$ cat src/rtl/alu_shift_sequencer.sv
// Multi-bit shift controller: drives the single-position ALU shift unit once per requested position.
// Optional build macro SHIFT_SEQ_EARLY_EXIT_EN: finish as soon as the working value becomes zero.
module alu_shift_sequencer #(
  parameter int unsigned Op_Width  = 16,
  parameter int unsigned Cnt_Width = 4
) (
  input  logic                 CLK,
  input  logic                 RST,
  input  logic                 req_valid,
  output logic                 req_ready,
  input  logic [Op_Width-1:0]  req_data,
  input  logic [Cnt_Width-1:0] req_amt,
  input  logic                 req_dir,
  output logic                 resp_valid,
  input  logic                 resp_ready,
  output logic [Op_Width-1:0]  resp_data,
  output logic                 resp_err,
  output logic [Op_Width-1:0]  su_A,
  output logic [Op_Width-1:0]  su_B,
  output logic [1:0]           su_ALU_FUN,
  output logic                 su_Shift_En,
  input  logic [Op_Width-1:0]  su_Shift_Out,
  input  logic                 su_Shift_Flag
);

  localparam logic [1:0] IDLE  = 2'd0;
  localparam logic [1:0] ISSUE = 2'd1;
  localparam logic [1:0] WAIT  = 2'd2;
  localparam logic [1:0] DONE  = 2'd3;

  logic [1:0]           state, state_nxt;
  logic [Op_Width-1:0]  cur, cur_nxt;
  logic [Cnt_Width-1:0] cnt, cnt_nxt;
  logic                 dir, dir_nxt;
  logic                 err, err_nxt;
  logic                 early_exit_c;

`ifdef SHIFT_SEQ_EARLY_EXIT_EN
  // A zero working value cannot change under further logical shifts.
  assign early_exit_c = (su_Shift_Out == '0);
`else
  assign early_exit_c = 1'b0;
`endif

  always_ff @(posedge CLK or posedge RST) begin
    if (RST) begin
      state <= IDLE;
      cur   <= '0;
      cnt   <= '0;
      dir   <= 1'b0;
      err   <= 1'b0;
    end else begin
      state <= state_nxt;
      cur   <= cur_nxt;
      cnt   <= cnt_nxt;
      dir   <= dir_nxt;
      err   <= err_nxt;
    end
  end

  // Next-state and datapath update.
  always_comb begin
    state_nxt = state;
    cur_nxt   = cur;
    cnt_nxt   = cnt;
    dir_nxt   = dir;
    err_nxt   = err;
    case (state)
      IDLE: begin
        if (req_valid) begin
          cur_nxt   = req_data;
          cnt_nxt   = req_amt;
          dir_nxt   = req_dir;
          err_nxt   = 1'b0;
          state_nxt = (req_amt == '0) ? DONE : ISSUE;
        end
      end
      ISSUE: state_nxt = WAIT;
      WAIT: begin
        if (su_Shift_Flag) begin
          cur_nxt   = su_Shift_Out;
          cnt_nxt   = cnt - Cnt_Width'(1);
          state_nxt = ((cnt == Cnt_Width'(1)) || early_exit_c) ? DONE : ISSUE;
        end else begin
          err_nxt   = 1'b1;
          state_nxt = DONE;
        end
      end
      DONE: begin
        if (resp_ready) state_nxt = IDLE;
      end
      default: state_nxt = IDLE;
    endcase
  end

  // Outputs decode straight from the registered state so reset clears them asynchronously.
  assign req_ready   = (state == IDLE);
  assign resp_valid  = (state == DONE);
  assign resp_data   = cur;
  assign resp_err    = (state == DONE) & err;
  assign su_A        = cur;
  assign su_B        = '0;
  assign su_ALU_FUN  = {1'b0, dir};
  assign su_Shift_En = (state == ISSUE);

endmodule

$ cat config.mk
export PLATFORM = ihp-sg13g2
export DESIGN_NAME = alu_shift_sequencer
export DESIGN_NICKNAME = d
export VERILOG_FILES = /design/src/rtl/alu_shift_sequencer.sv
export SDC_FILE = /design/constraint.sdc
export NUM_CORES = 1
export LEC_CHECK = 0
export ABC_CLOCK_PERIOD_IN_PS = 900
export BUFFER_PORTS_ARGS = -buffer_cell sg13g2_buf_2
export CAP_MARGIN = 20
export CORE_ASPECT_RATIO = 1.25
export CORE_UTILIZATION = 42
export CTS_BUF_LIST = sg13g2_buf_4 sg13g2_buf_8
export CTS_CLUSTER_SIZE = 8
export DETAILED_ROUTE_END_ITERATION = 6
export GPL_ROUTABILITY_DRIVEN = 0
export GPL_TIMING_DRIVEN = 0
export PLACE_DENSITY = 0.88
export SLEW_MARGIN = 5
export SYNTH_ARGS = -nofsm -noshare
export SYNTH_HDL_FRONTEND = slang
export SYNTH_SLANG_ARGS = --single-unit
$ cat constraint.sdc
create_clock -name CLK -period 0.9 [get_ports CLK]
set_clock_uncertainty 0.1 [all_clocks]
set_input_delay 0.225 -clock CLK [delete_from_list [all_inputs] [get_ports CLK]]
set_output_delay 0.225 -clock CLK [all_outputs]
set_load 0.03 [all_outputs]
==> flow_metrics.env, run 1 <==
export IMPL_clock_tree_from_tritoncts="built"
export IMPL_ctsLongestPathBuffers=2
export IMPL_design_portCount=96
export IMPL_cp_max_fo=7
export IMPL_sinks_on_the_clock_net=24
export IMPL_dr_total_vias=1612
export IMPL_reg_power_frac=0.314
export IMPL_numPortBuffers=78
export IMPL_multi_input_comb_area_um2=1040
export IMPL_gr_total_overflow=0
export IMPL_syn_mean_instance_area_um2=14.7
export IMPL_power_frac_comb=0.628
export IMPL_crit_chain="buf_8 > buf_16 > and2_2 > and2_2 > buf_8"
export IMPL_unique_masters_post_synth=24
export IMPL_critical_path_top_delay_family="buffers and inverters"
export IMPL_power_static_leakage_uw=0.145
export IMPL_grt_first_pass_wirelength_mm=11.4
export IMPL_powerDensity_nw_per_um2=1690
export IMPL_syn_cell_area_um2=2640
export IMPL_number_of_vias_per_cell=4.99
export IMPL_rsz0062_at_grt="yes"
export IMPL_finalPower_uw=7920
export IMPL_flow_area_growth_from_synthesis_pct=77.6
export IMPL_status="finished with violations"
export IMPL_timing_setup_tns_ps=-5570
export IMPL_post_layout_nonfiller_instances=323
export IMPL_max_vdd_ir_drop_mv=33.2
export IMPL_setup_violations_final=27
export IMPL_switching_share=0.338
export IMPL_cts_reportedPaths_clkPinSlew_ps=50
export IMPL_worst_slew_pin_slew_ps=259
export IMPL_syn_inst=179
export IMPL_critPathMaxStageDelay_ps=210
export IMPL_cell_chosen_for_the_clock_root="sg13g2_buf_4"
export IMPL_die_width_um=106
export IMPL_worstSkewPairLatency_ps=200
export IMPL_cts_buffers_inserted=5
export IMPL_yosys_warnings=1
export IMPL_hold_path_endpoint="dir"
export IMPL_cp_data_arrival_time_ps=840
export IMPL_synth_comb_area_leader="simple AND/OR/NAND/NOR gates"
export IMPL_end_kind="primary output"
export IMPL_holdPathStages=2
export IMPL_synthFlopType="sg13g2_dfrbpq_1"
export IMPL_fanout_violations=0
export IMPL_min_delay_path_class="input pin to flop"
export IMPL_regToRegSetupSlack_ps=-250
export IMPL_rows=23
export IMPL_first_pass_iters=4
export IMPL_synth_commonest_cells="35 x sg13g2_buf_1, 24 x sg13g2_dfrbpq_1, 21 x sg13g2_nor2b_1, 21 x sg13g2_o21ai_1, 20 x sg13g2_nand2_1"
export IMPL_finalCriticalPeriod_ps=1160
export IMPL_first_global_vias=1620
export IMPL_synthMuxAreaShare=0.0138
export IMPL_dp_cells=286
export IMPL_crit_reg_reg_startpoint="state[1]"
export IMPL_failed_checks="negative setup slack"
export IMPL_antenna_found_initial=0
export IMPL_cp_required_ps=570
export IMPL_setup_worst_path_start_class="flop"
export IMPL_worst_setup_path_type="flop to primary output"
export IMPL_route_detailed_wl_per_inst_um=25.5
export IMPL_maximum_operating_frequency_mhz=860
export IMPL_synth_seq_area_share=0.446
export IMPL_die_y_um=124
export IMPL_fillers=259
export IMPL_final_seq_area_um2=1210
export IMPL_drt_total_wl_mm=8.23
export IMPL_detailedPlacementHpwl_mm=5.57
export IMPL_final_hold_viol_count=0
export IMPL_post_route_period_util=1.29
export IMPL_netlist_top_cell_by_area="sg13g2_dfrbpq_1"
export IMPL_clock_tree_htree_level_count=2
export IMPL_die_area_um2=13100
export IMPL_final_nets=364
export IMPL_detail_route_drc_violations=0
export IMPL_detail_route_antenna_nets=0
export IMPL_maxcap_viol_count=0
export IMPL_synth_compound_area_share=0.158
export IMPL_r2r_end="resp_data[0]"
export IMPL_crit_path_top_delay_cell="sg13g2_dfrbpq_2"
export IMPL_holdCritStartpoint="req_dir"
export IMPL_fraction_of_synthesized_cell_area_in_xor_and_xnor_cells=0
export IMPL_drt_iter0_markers=84
export IMPL_p_clk_frac=0.058
export IMPL_grt_max_degree=9
export IMPL_slew_violations=0
export IMPL_taps=0
export IMPL_start_util=0.430
export IMPL_postCtsHoldBufs=0
export IMPL_cellInternalPower_uw=5240
export IMPL_groute_usage_overall=0.0798
export IMPL_core_area_um2=6130
export IMPL_synth_ff_latch_count=24
export IMPL_synth_area_top_cells="sg13g2_dfrbpq_1 45%, sg13g2_buf_1 9.6%, sg13g2_nor2b_1 7.2%, sg13g2_o21ai_1 7.2%, sg13g2_a21oi_1 6.2%"
export IMPL_ff2ff_path_depth=8
export IMPL_worstPathBufferInverterCount=3
export IMPL_post_synth_top_count_cell="sg13g2_buf_1"
export IMPL_total_switching_power_uw=2680
export IMPL_yosys_area_share_simple=0.200
export IMPL_max_slew_margin=0.897
export IMPL_worst_slack_ps=-262
export IMPL_yosys_area_top_type_share=0.446
export IMPL_final_layout_size_suffix_gt1_frac=0.477
export IMPL_antennaDiodeCount=0
layout by cell type (no fill, tap or decap), drive strengths merged, types with 3 or more instances in the layout:
cell and n:
dfrbpq 24, inv 8, nor3 5, nand2 20
o21ai 21, nand2b 5, a21oi 18, and2 3
a22oi 3, buf 169, nor2b 21, tielo 17
worst max-delay path by stage:
stage / startpoint / to / slack (ps) / depth (start not counted)
after floorplan: state[1] / resp_err / -20 / 3
after global placement: su_Shift_Flag / resp_data[13] / -100 / 6
after detailed placement: state[1] / resp_data[5] / -320 / 6
after CTS: state[0] / resp_err / -260 / 5
after global routing: state[1] / resp_data[13] / -320 / 8
final: state[1] / resp_err / -260 / 5
layout make-up:
type / instances / share of cell area
flip-flops and latches: 24 / 0.258
clock inverters: 3 / 0.00349
clock buffers: 5 / 0.0155
repair buffers: 127 / 0.360
inverters: 5 / 0.00620
tie cells: 17 / 0.0263
multi-input cells: 105 / 0.222
plain buffers: 37 / 0.108
flip-flops by register name, indices dropped and copies added (netlist names):
| register | count |
|---|---|
| err | 1 |
| cnt | 4 |
| state | 2 |
| dir | 1 |
| resp_data | 16 |
cells by family (layout without fill, tap and decap cells):
group / after synthesis / count (layout)
multiplexers: 2 / 2
AND/OR/NAND/NOR: 59 / 59
buffers and inverters: 49 / 177
AO/OA/AOI/OAI: 44 / 44
flip-flops: 24 / 24
other: 1 / 17
metrics by stage:
step | util | cell area [um^2] | setup WS [ps] | hold slack (ps)
global placement | 0.571 | 3500 | -104 | 179
global route | 0.763 | 4680 | -318 | 112
detailed placement | 0.587 | 3600 | -315 | 186
CTS | 0.694 | 4260 | -256 | 110
finish | 0.763 | 4680 | -262 | 116
floorplan | - | 2800 | -16.9 | 187
metal layers:
layer / up-vias / wire length, um / track usage
Metal5: - / 0 / 0
Metal4: 0 / 243 / 0
Metal3: 45 / 2920 / 0.110
Metal1: 852 / - / -
Metal2: 715 / 5060 / 0.220
worst register-to-register path, stage delays in order (launching register included):
cell and delay (ps):
sg13g2_dfrbpq_2 210, sg13g2_buf_2 100, sg13g2_mux2_1 190, sg13g2_nand2b_2 50, sg13g2_buf_8 90, sg13g2_buf_8 70, sg13g2_buf_4 100, sg13g2_nand2_1 70
sg13g2_o21ai_1 50
timing repair:
item                                    in CTS  in global routing
setup buffers                               26                 13
cloned                                       0                  0
pin swaps                                    5                 16
gates resized for setup                     63                 60
endpoints found under the setup margin      44                 45
power by group through the flow:
stage / Clock, uW / Combinational, uW / Sequential, uW
final: 458 / 4970 / 2490
after CTS: 464 / 4090 / 2390
after global placement: 0 / 2930 / 2380
after floorplan: 0 / 1830 / 2640
after detailed placement: 0 / 3080 / 2400
after global routing: 502 / 5260 / 2530
Note: power is estimated with default switching activity, not from simulation.
==> run 2, diff against run 1 <==
--- a/config.mk
+++ b/config.mk
@@ -9,13 +9,13 @@
 export BUFFER_PORTS_ARGS = -buffer_cell sg13g2_buf_2
 export CAP_MARGIN = 20
 export CORE_ASPECT_RATIO = 1.25
-export CORE_UTILIZATION = 42
+export CORE_UTILIZATION = 30
 export CTS_BUF_LIST = sg13g2_buf_4 sg13g2_buf_8
 export CTS_CLUSTER_SIZE = 8
 export DETAILED_ROUTE_END_ITERATION = 6
 export GPL_ROUTABILITY_DRIVEN = 0
 export GPL_TIMING_DRIVEN = 0
-export PLACE_DENSITY = 0.88
+export PLACE_DENSITY = 0.68
 export SLEW_MARGIN = 5
 export SYNTH_ARGS = -nofsm -noshare
 export SYNTH_HDL_FRONTEND = slang
==> flow_metrics.env, run 2 (same netlist as run 1, synthesis figures left out) <==
export IMPL_status="finished with violations"
export IMPL_core_area_um2=8520
export IMPL_design_portCount=96
export IMPL_detail_route_antenna_nets=0
export IMPL_finalHoldWorstSlack_ps=123
export IMPL_die_width_um=119
export IMPL_worst_setup_path_type="flop to flop"
export IMPL_clock_tree_htree_level_count=2
export IMPL_setup_worst_path_start_class="flop"
export IMPL_first_pass_iters=4
export IMPL_powerDensity_nw_per_um2=1690
export IMPL_grt_busiest_layer="Metal2"
export IMPL_drt_iter0_markers=87
export IMPL_layout_commonest_cell="sg13g2_buf_2"
export IMPL_final_layout_size_suffix_gt1_frac=0.509
export IMPL_post_route_period_util=1.24
export IMPL_grt_first_pass_wirelength_mm=11.3
export IMPL_cts_buffers_inserted=5
export IMPL_maxcap_viol_count=0
export IMPL_post_layout_nonfiller_instances=322
export IMPL_taps=0
export IMPL_worstPathBufferInverterCount=4
export IMPL_final_hold_viol_count=0
export IMPL_ff2ff_path_depth=8
export IMPL_largest_reg_flops=16
export IMPL_max_vdd_ir_drop_mv=15.1
export IMPL_detail_route_drc_violations=0
export IMPL_crit_reg_reg_startpoint="state[1]"
export IMPL_cts_reportedPaths_clkPinSlew_ps=50
export IMPL_number_of_vias_per_cell=4.92
export IMPL_fanout_violations=0
export IMPL_rsz0062_at_grt="yes"
export IMPL_rows=27
export IMPL_mostFrequentLayoutCells="64 x sg13g2_buf_2, 55 x sg13g2_buf_1, 29 x sg13g2_buf_8"
export IMPL_critical_path_top_delay_family="buffers and inverters"
export IMPL_antenna_found_initial=0
export IMPL_power_static_leakage_uw=0.288
export IMPL_failed_checks="negative setup slack"
export IMPL_first_global_vias=1688
export IMPL_most_common_cell_type_on_the_critical_path="sg13g2_buf_16"
export IMPL_cp_max_fo=8
export IMPL_worst_slack_ps=-216
export IMPL_die_y_um=140
export IMPL_cp_required_ps=850
export IMPL_grt_max_degree=9
export IMPL_max_slew_margin=0.892
export IMPL_holdCritStartpoint="req_dir"
export IMPL_critPathMaxStageDelay_ps=210
export IMPL_grt_util_metal4=0
export IMPL_dp_cells=285
export IMPL_cell_chosen_for_the_clock_root="sg13g2_buf_4"
export IMPL_min_delay_path_class="input pin to flop"
export IMPL_antennaDiodeCount=0
export IMPL_r2r_end="resp_data[0]"
export IMPL_groute_usage_overall=0.0618
export IMPL_regToRegSetupSlack_ps=-220
export IMPL_ctsLongestPathBuffers=2
export IMPL_hold_path_endpoint="dir"
export IMPL_maximum_operating_frequency_mhz=896
export IMPL_detailedPlacementHpwl_mm=5.90
export IMPL_final_nets=363
export IMPL_worstSkewPairLatency_ps=190
export IMPL_flow_area_growth_from_synthesis_pct=85.4
export IMPL_crit_path_top_delay_cell="sg13g2_dfrbpq_2"
export IMPL_slew_violations=0
export IMPL_route_detailed_wl_per_inst_um=25.3
export IMPL_end_kind="flop"
export IMPL_die_area_um2=16600
export IMPL_worst_slew_pin_slew_ps=271
export IMPL_finalCriticalPeriod_ps=1120
export IMPL_start_util=0.309
export IMPL_dr_total_vias=1583
export IMPL_globalRoutemetal3Util=0.104
export IMPL_clock_tree_from_tritoncts="built"
export IMPL_finalPower_uw=8240
export IMPL_groute_layer_metal2_usage=0.148
export IMPL_setup_violations_final=26
export IMPL_sinks_on_the_clock_net=24
export IMPL_numPortBuffers=78
export IMPL_cp_data_arrival_time_ps=1070
export IMPL_drt_total_wl_mm=8.13
export IMPL_holdPathStages=2
export IMPL_crit_chain="buf_1 > nor2b_2 > buf_8 > buf_16 > buf_16 > nor2b_1 > a21oi_1 > o21ai_1"
export IMPL_gr_total_overflow=0
[run 2: cell count changes in the layout (fill, tap and decap cells not counted), sizes merged]
cell | previous run | this run
buf | 169 | 168
[run 2: per-layer routing]
layer   up-vias  wire length, um  part of all wire
Metal1      848                -                 -
Metal2      714             4360              0.54
Metal3       21             3700              0.45
Metal4        0               74            0.0091
Metal5        -                0                 0
[run 2: what timing repair did]
action	in CTS	in global routing
resized for setup	71	73
hold buffers	0	0
pin swaps	11	20
endpoints found under the setup margin	43	45
setup buffers	24	17
[run 2: how the worst max path moves through the flow]
stage                       start       endpoint  slack [ps]  cells past startpoint
global placement    su_Shift_Flag  resp_data[11]        -120                      6
finish                   state[1]   resp_data[0]        -220                      8
floorplan                state[1]       resp_err         -20                      3
detailed placement  su_Shift_Flag   resp_data[7]        -300                      8
global route             state[1]   resp_data[0]        -270                      8
CTS                      state[1]       resp_err        -250                      5
[run 2: through the flow]
stage	setup WS [ps]	utilization	instance area (um^2)	setup TNS [ps]
after CTS	-250	0.504	4300	-4990
after detailed placement	-302	0.421	3590	-8440
final	-216	0.573	4890	-3880
after global placement	-118	0.411	3500	-1870
after floorplan	-16.9	-	2800	-16.9
after global routing	-271	0.573	4890	-5660
[run 2: area by class of cell]
class | count | area (um^2)
inverters | 5 | 29.0
fillers | 438 | 3640
clock buffers | 5 | 72.6
multi-input cells | 105 | 1090
repair buffers | 129 | 1780
plain buffers | 34 | 568
clock inverters | 3 | 16.3
tie cells | 17 | 123
flip-flops and latches | 24 | 1210
[run 2: worst reg2reg max path: stages (launching register included)]
cell             delay, ps
sg13g2_dfrbpq_2        210
sg13g2_buf_1            80
sg13g2_nor2b_2          90
sg13g2_buf_8            90
sg13g2_buf_16           80
sg13g2_buf_16           70
sg13g2_nor2b_1          70
sg13g2_a21oi_1          50
sg13g2_o21ai_1         140
[run 2: power by group]
group / switching, uW / internal (uW)
clock: 248 / 216
sequential: 289 / 2200
combinational: 2210 / 3080
==> run 3, diff against run 2 <==
--- a/config.mk
+++ b/config.mk
@@ -8,7 +8,7 @@
 export ABC_CLOCK_PERIOD_IN_PS = 900
 export BUFFER_PORTS_ARGS = -buffer_cell sg13g2_buf_2
 export CAP_MARGIN = 20
-export CORE_ASPECT_RATIO = 1.25
+export CORE_ASPECT_RATIO = 0.9
 export CORE_UTILIZATION = 30
 export CTS_BUF_LIST = sg13g2_buf_4 sg13g2_buf_8
 export CTS_CLUSTER_SIZE = 8
==> flow_metrics.env, run 3 (same netlist as run 1, synthesis figures left out) <==
export IMPL_fanout_violations=0
export IMPL_postCtsHoldBufs=0
export IMPL_largest_reg_flops=16
export IMPL_cell_chosen_for_the_clock_root="sg13g2_buf_4"
export IMPL_cp_required_ps=570
export IMPL_wl_metal4_um=126
export IMPL_timing_setup_tns_ps=-4910
export IMPL_cts_reportedPaths_clkPinSlew_ps=50
export IMPL_cts_buffers_inserted=5
export IMPL_dr_total_vias=1534
export IMPL_end_kind="primary output"
export IMPL_die_y_um=124
export IMPL_post_route_period_util=1.28
export IMPL_rsz0062_at_grt="yes"
export IMPL_clock_tree_from_tritoncts="built"
export IMPL_crit_path_top_delay_cell="sg13g2_dfrbpq_2"
export IMPL_grt_first_pass_wirelength_mm=11.4
export IMPL_maxcap_viol_count=0
export IMPL_setup_worst_path_start_class="flop"
export IMPL_final_nets=364
export IMPL_gr_total_overflow=0
export IMPL_die_area_um2=16600
export IMPL_detail_route_drc_violations=0
export IMPL_flow_area_growth_from_synthesis_pct=83.5
export IMPL_detailedPlacementHpwl_mm=5.71
export IMPL_critical_path_top_delay_family="buffers and inverters"
export IMPL_clock_tree_htree_level_count=2
export IMPL_max_slew_margin=0.895
export IMPL_worst_setup_path_type="flop to primary output"
export IMPL_post_place_ws_ps=-313
export IMPL_first_pass_iters=4
export IMPL_critPathMaxStageDelay_ps=210
export IMPL_status="finished with violations"
export IMPL_final_seq_area_um2=1200
export IMPL_min_delay_path_class="input pin to flop"
export IMPL_cp_max_fo=4
export IMPL_post_layout_nonfiller_instances=323
export IMPL_die_width_um=134
export IMPL_mostFrequentLayoutCells="67 x sg13g2_buf_2, 52 x sg13g2_buf_1, 30 x sg13g2_buf_8"
export IMPL_fillers=470
export IMPL_power_static_leakage_uw=0.285
export IMPL_slew_violations=0
export IMPL_failed_checks="negative setup slack"
export IMPL_numPortBuffers=78
export IMPL_drt_total_wl_mm=8.05
export IMPL_final_layout_size_suffix_gt1_frac=0.505
export IMPL_detail_route_antenna_nets=0
export IMPL_max_vdd_ir_drop_mv=23.3
export IMPL_dp_cells=285
export IMPL_groute_usage_overall=0.0615
export IMPL_powerDensity_nw_per_um2=1680
export IMPL_crit_chain="buf_16 > buf_16 > and2_2 > and2_2 > buf_8"
export IMPL_grt_max_degree=9
export IMPL_worstSkewPairLatency_ps=200
export IMPL_worstPathBufferInverterCount=3
export IMPL_rows=23
export IMPL_wl_metal2_mm=4.23
export IMPL_setup_violations_final=30
export IMPL_final_hold_viol_count=0
export IMPL_antenna_found_initial=0
export IMPL_cp_data_arrival_time_ps=830
export IMPL_drt_iter0_markers=64
export IMPL_antennaDiodeCount=0
export IMPL_maximum_operating_frequency_mhz=867
export IMPL_core_area_um2=8550
export IMPL_worst_slack_ps=-254
export IMPL_sinks_on_the_clock_net=24
export IMPL_number_of_vias_per_cell=4.75
export IMPL_route_detailed_wl_per_inst_um=24.9
export IMPL_ctsLongestPathBuffers=2
export IMPL_design_portCount=96
export IMPL_finalCriticalPeriod_ps=1150
export IMPL_first_global_vias=1713
export IMPL_layout_commonest_cell="sg13g2_buf_2"
export IMPL_start_util=0.308
export IMPL_taps=0
export IMPL_multi_input_comb_area_um2=1080
export IMPL_finish_utilization=0.565
export IMPL_dr_wl_metal3_mm=3.69
export IMPL_worst_slew_pin_slew_ps=264
run 3: changes by cell type in the layout (fill, tap and decap cells not counted), sizes merged:
| cell | previous run | this run |
|---|---|---|
| buf | 168 | 169 |
run 3: path summary, 6_finish.rpt:
kind                              start           end  slack [ps]  depth (start not counted)
max in group asynchronous           RST        cnt[0]         120                          4
min                             req_dir           dir         120                          2
min reg2reg                resp_data[5]  resp_data[5]         200                          2
max reg2reg                    state[0]           dir        -220                          7
max                            state[0]      resp_err        -250                          5
min in group asynchronous           RST  resp_data[8]         250                          3
run 3: cell type report:
type,instances,share of cell area
timing repair buffer,131,0.375
sequential,24,0.249
multi-input combinational,105,0.223
buffer,33,0.103
tie,17,0.0255
clock buffer,5,0.0150
inverter,5,0.00600
clock inverter,3,0.00338
run 3: metal layers:
layer,global-route usage,share of wire,up-vias
Metal5,0,0,-
Metal4,0,0.016,0
Metal3,0.104,0.46,16
Metal2,0.146,0.53,669
Metal1,-,-,849
run 3: report_power, final:
part	internal (uW)	total [uW]	switching, uW
registers	2190	2490	299
logic	2990	5140	2150
clock network	216	476	259
run 3: per-stage QoR:
step                cell area (um^2)  hold slack, ps  total power, uW
floorplan                       2800             187             4470
global placement                3500             182             5350
detailed placement              3590             185             5480
CTS                             4260             111             7010
global route                    4840            98.2             8510
finish                          4840             115             8110
run 3: timing repair:
action / in CTS / in global routing
setup buffers: 24 / 19
pin swaps: 4 / 26
resized for setup: 68 / 77
setup endpoints to repair: 44 / 46
endpoints found under the hold margin: 0 / 0
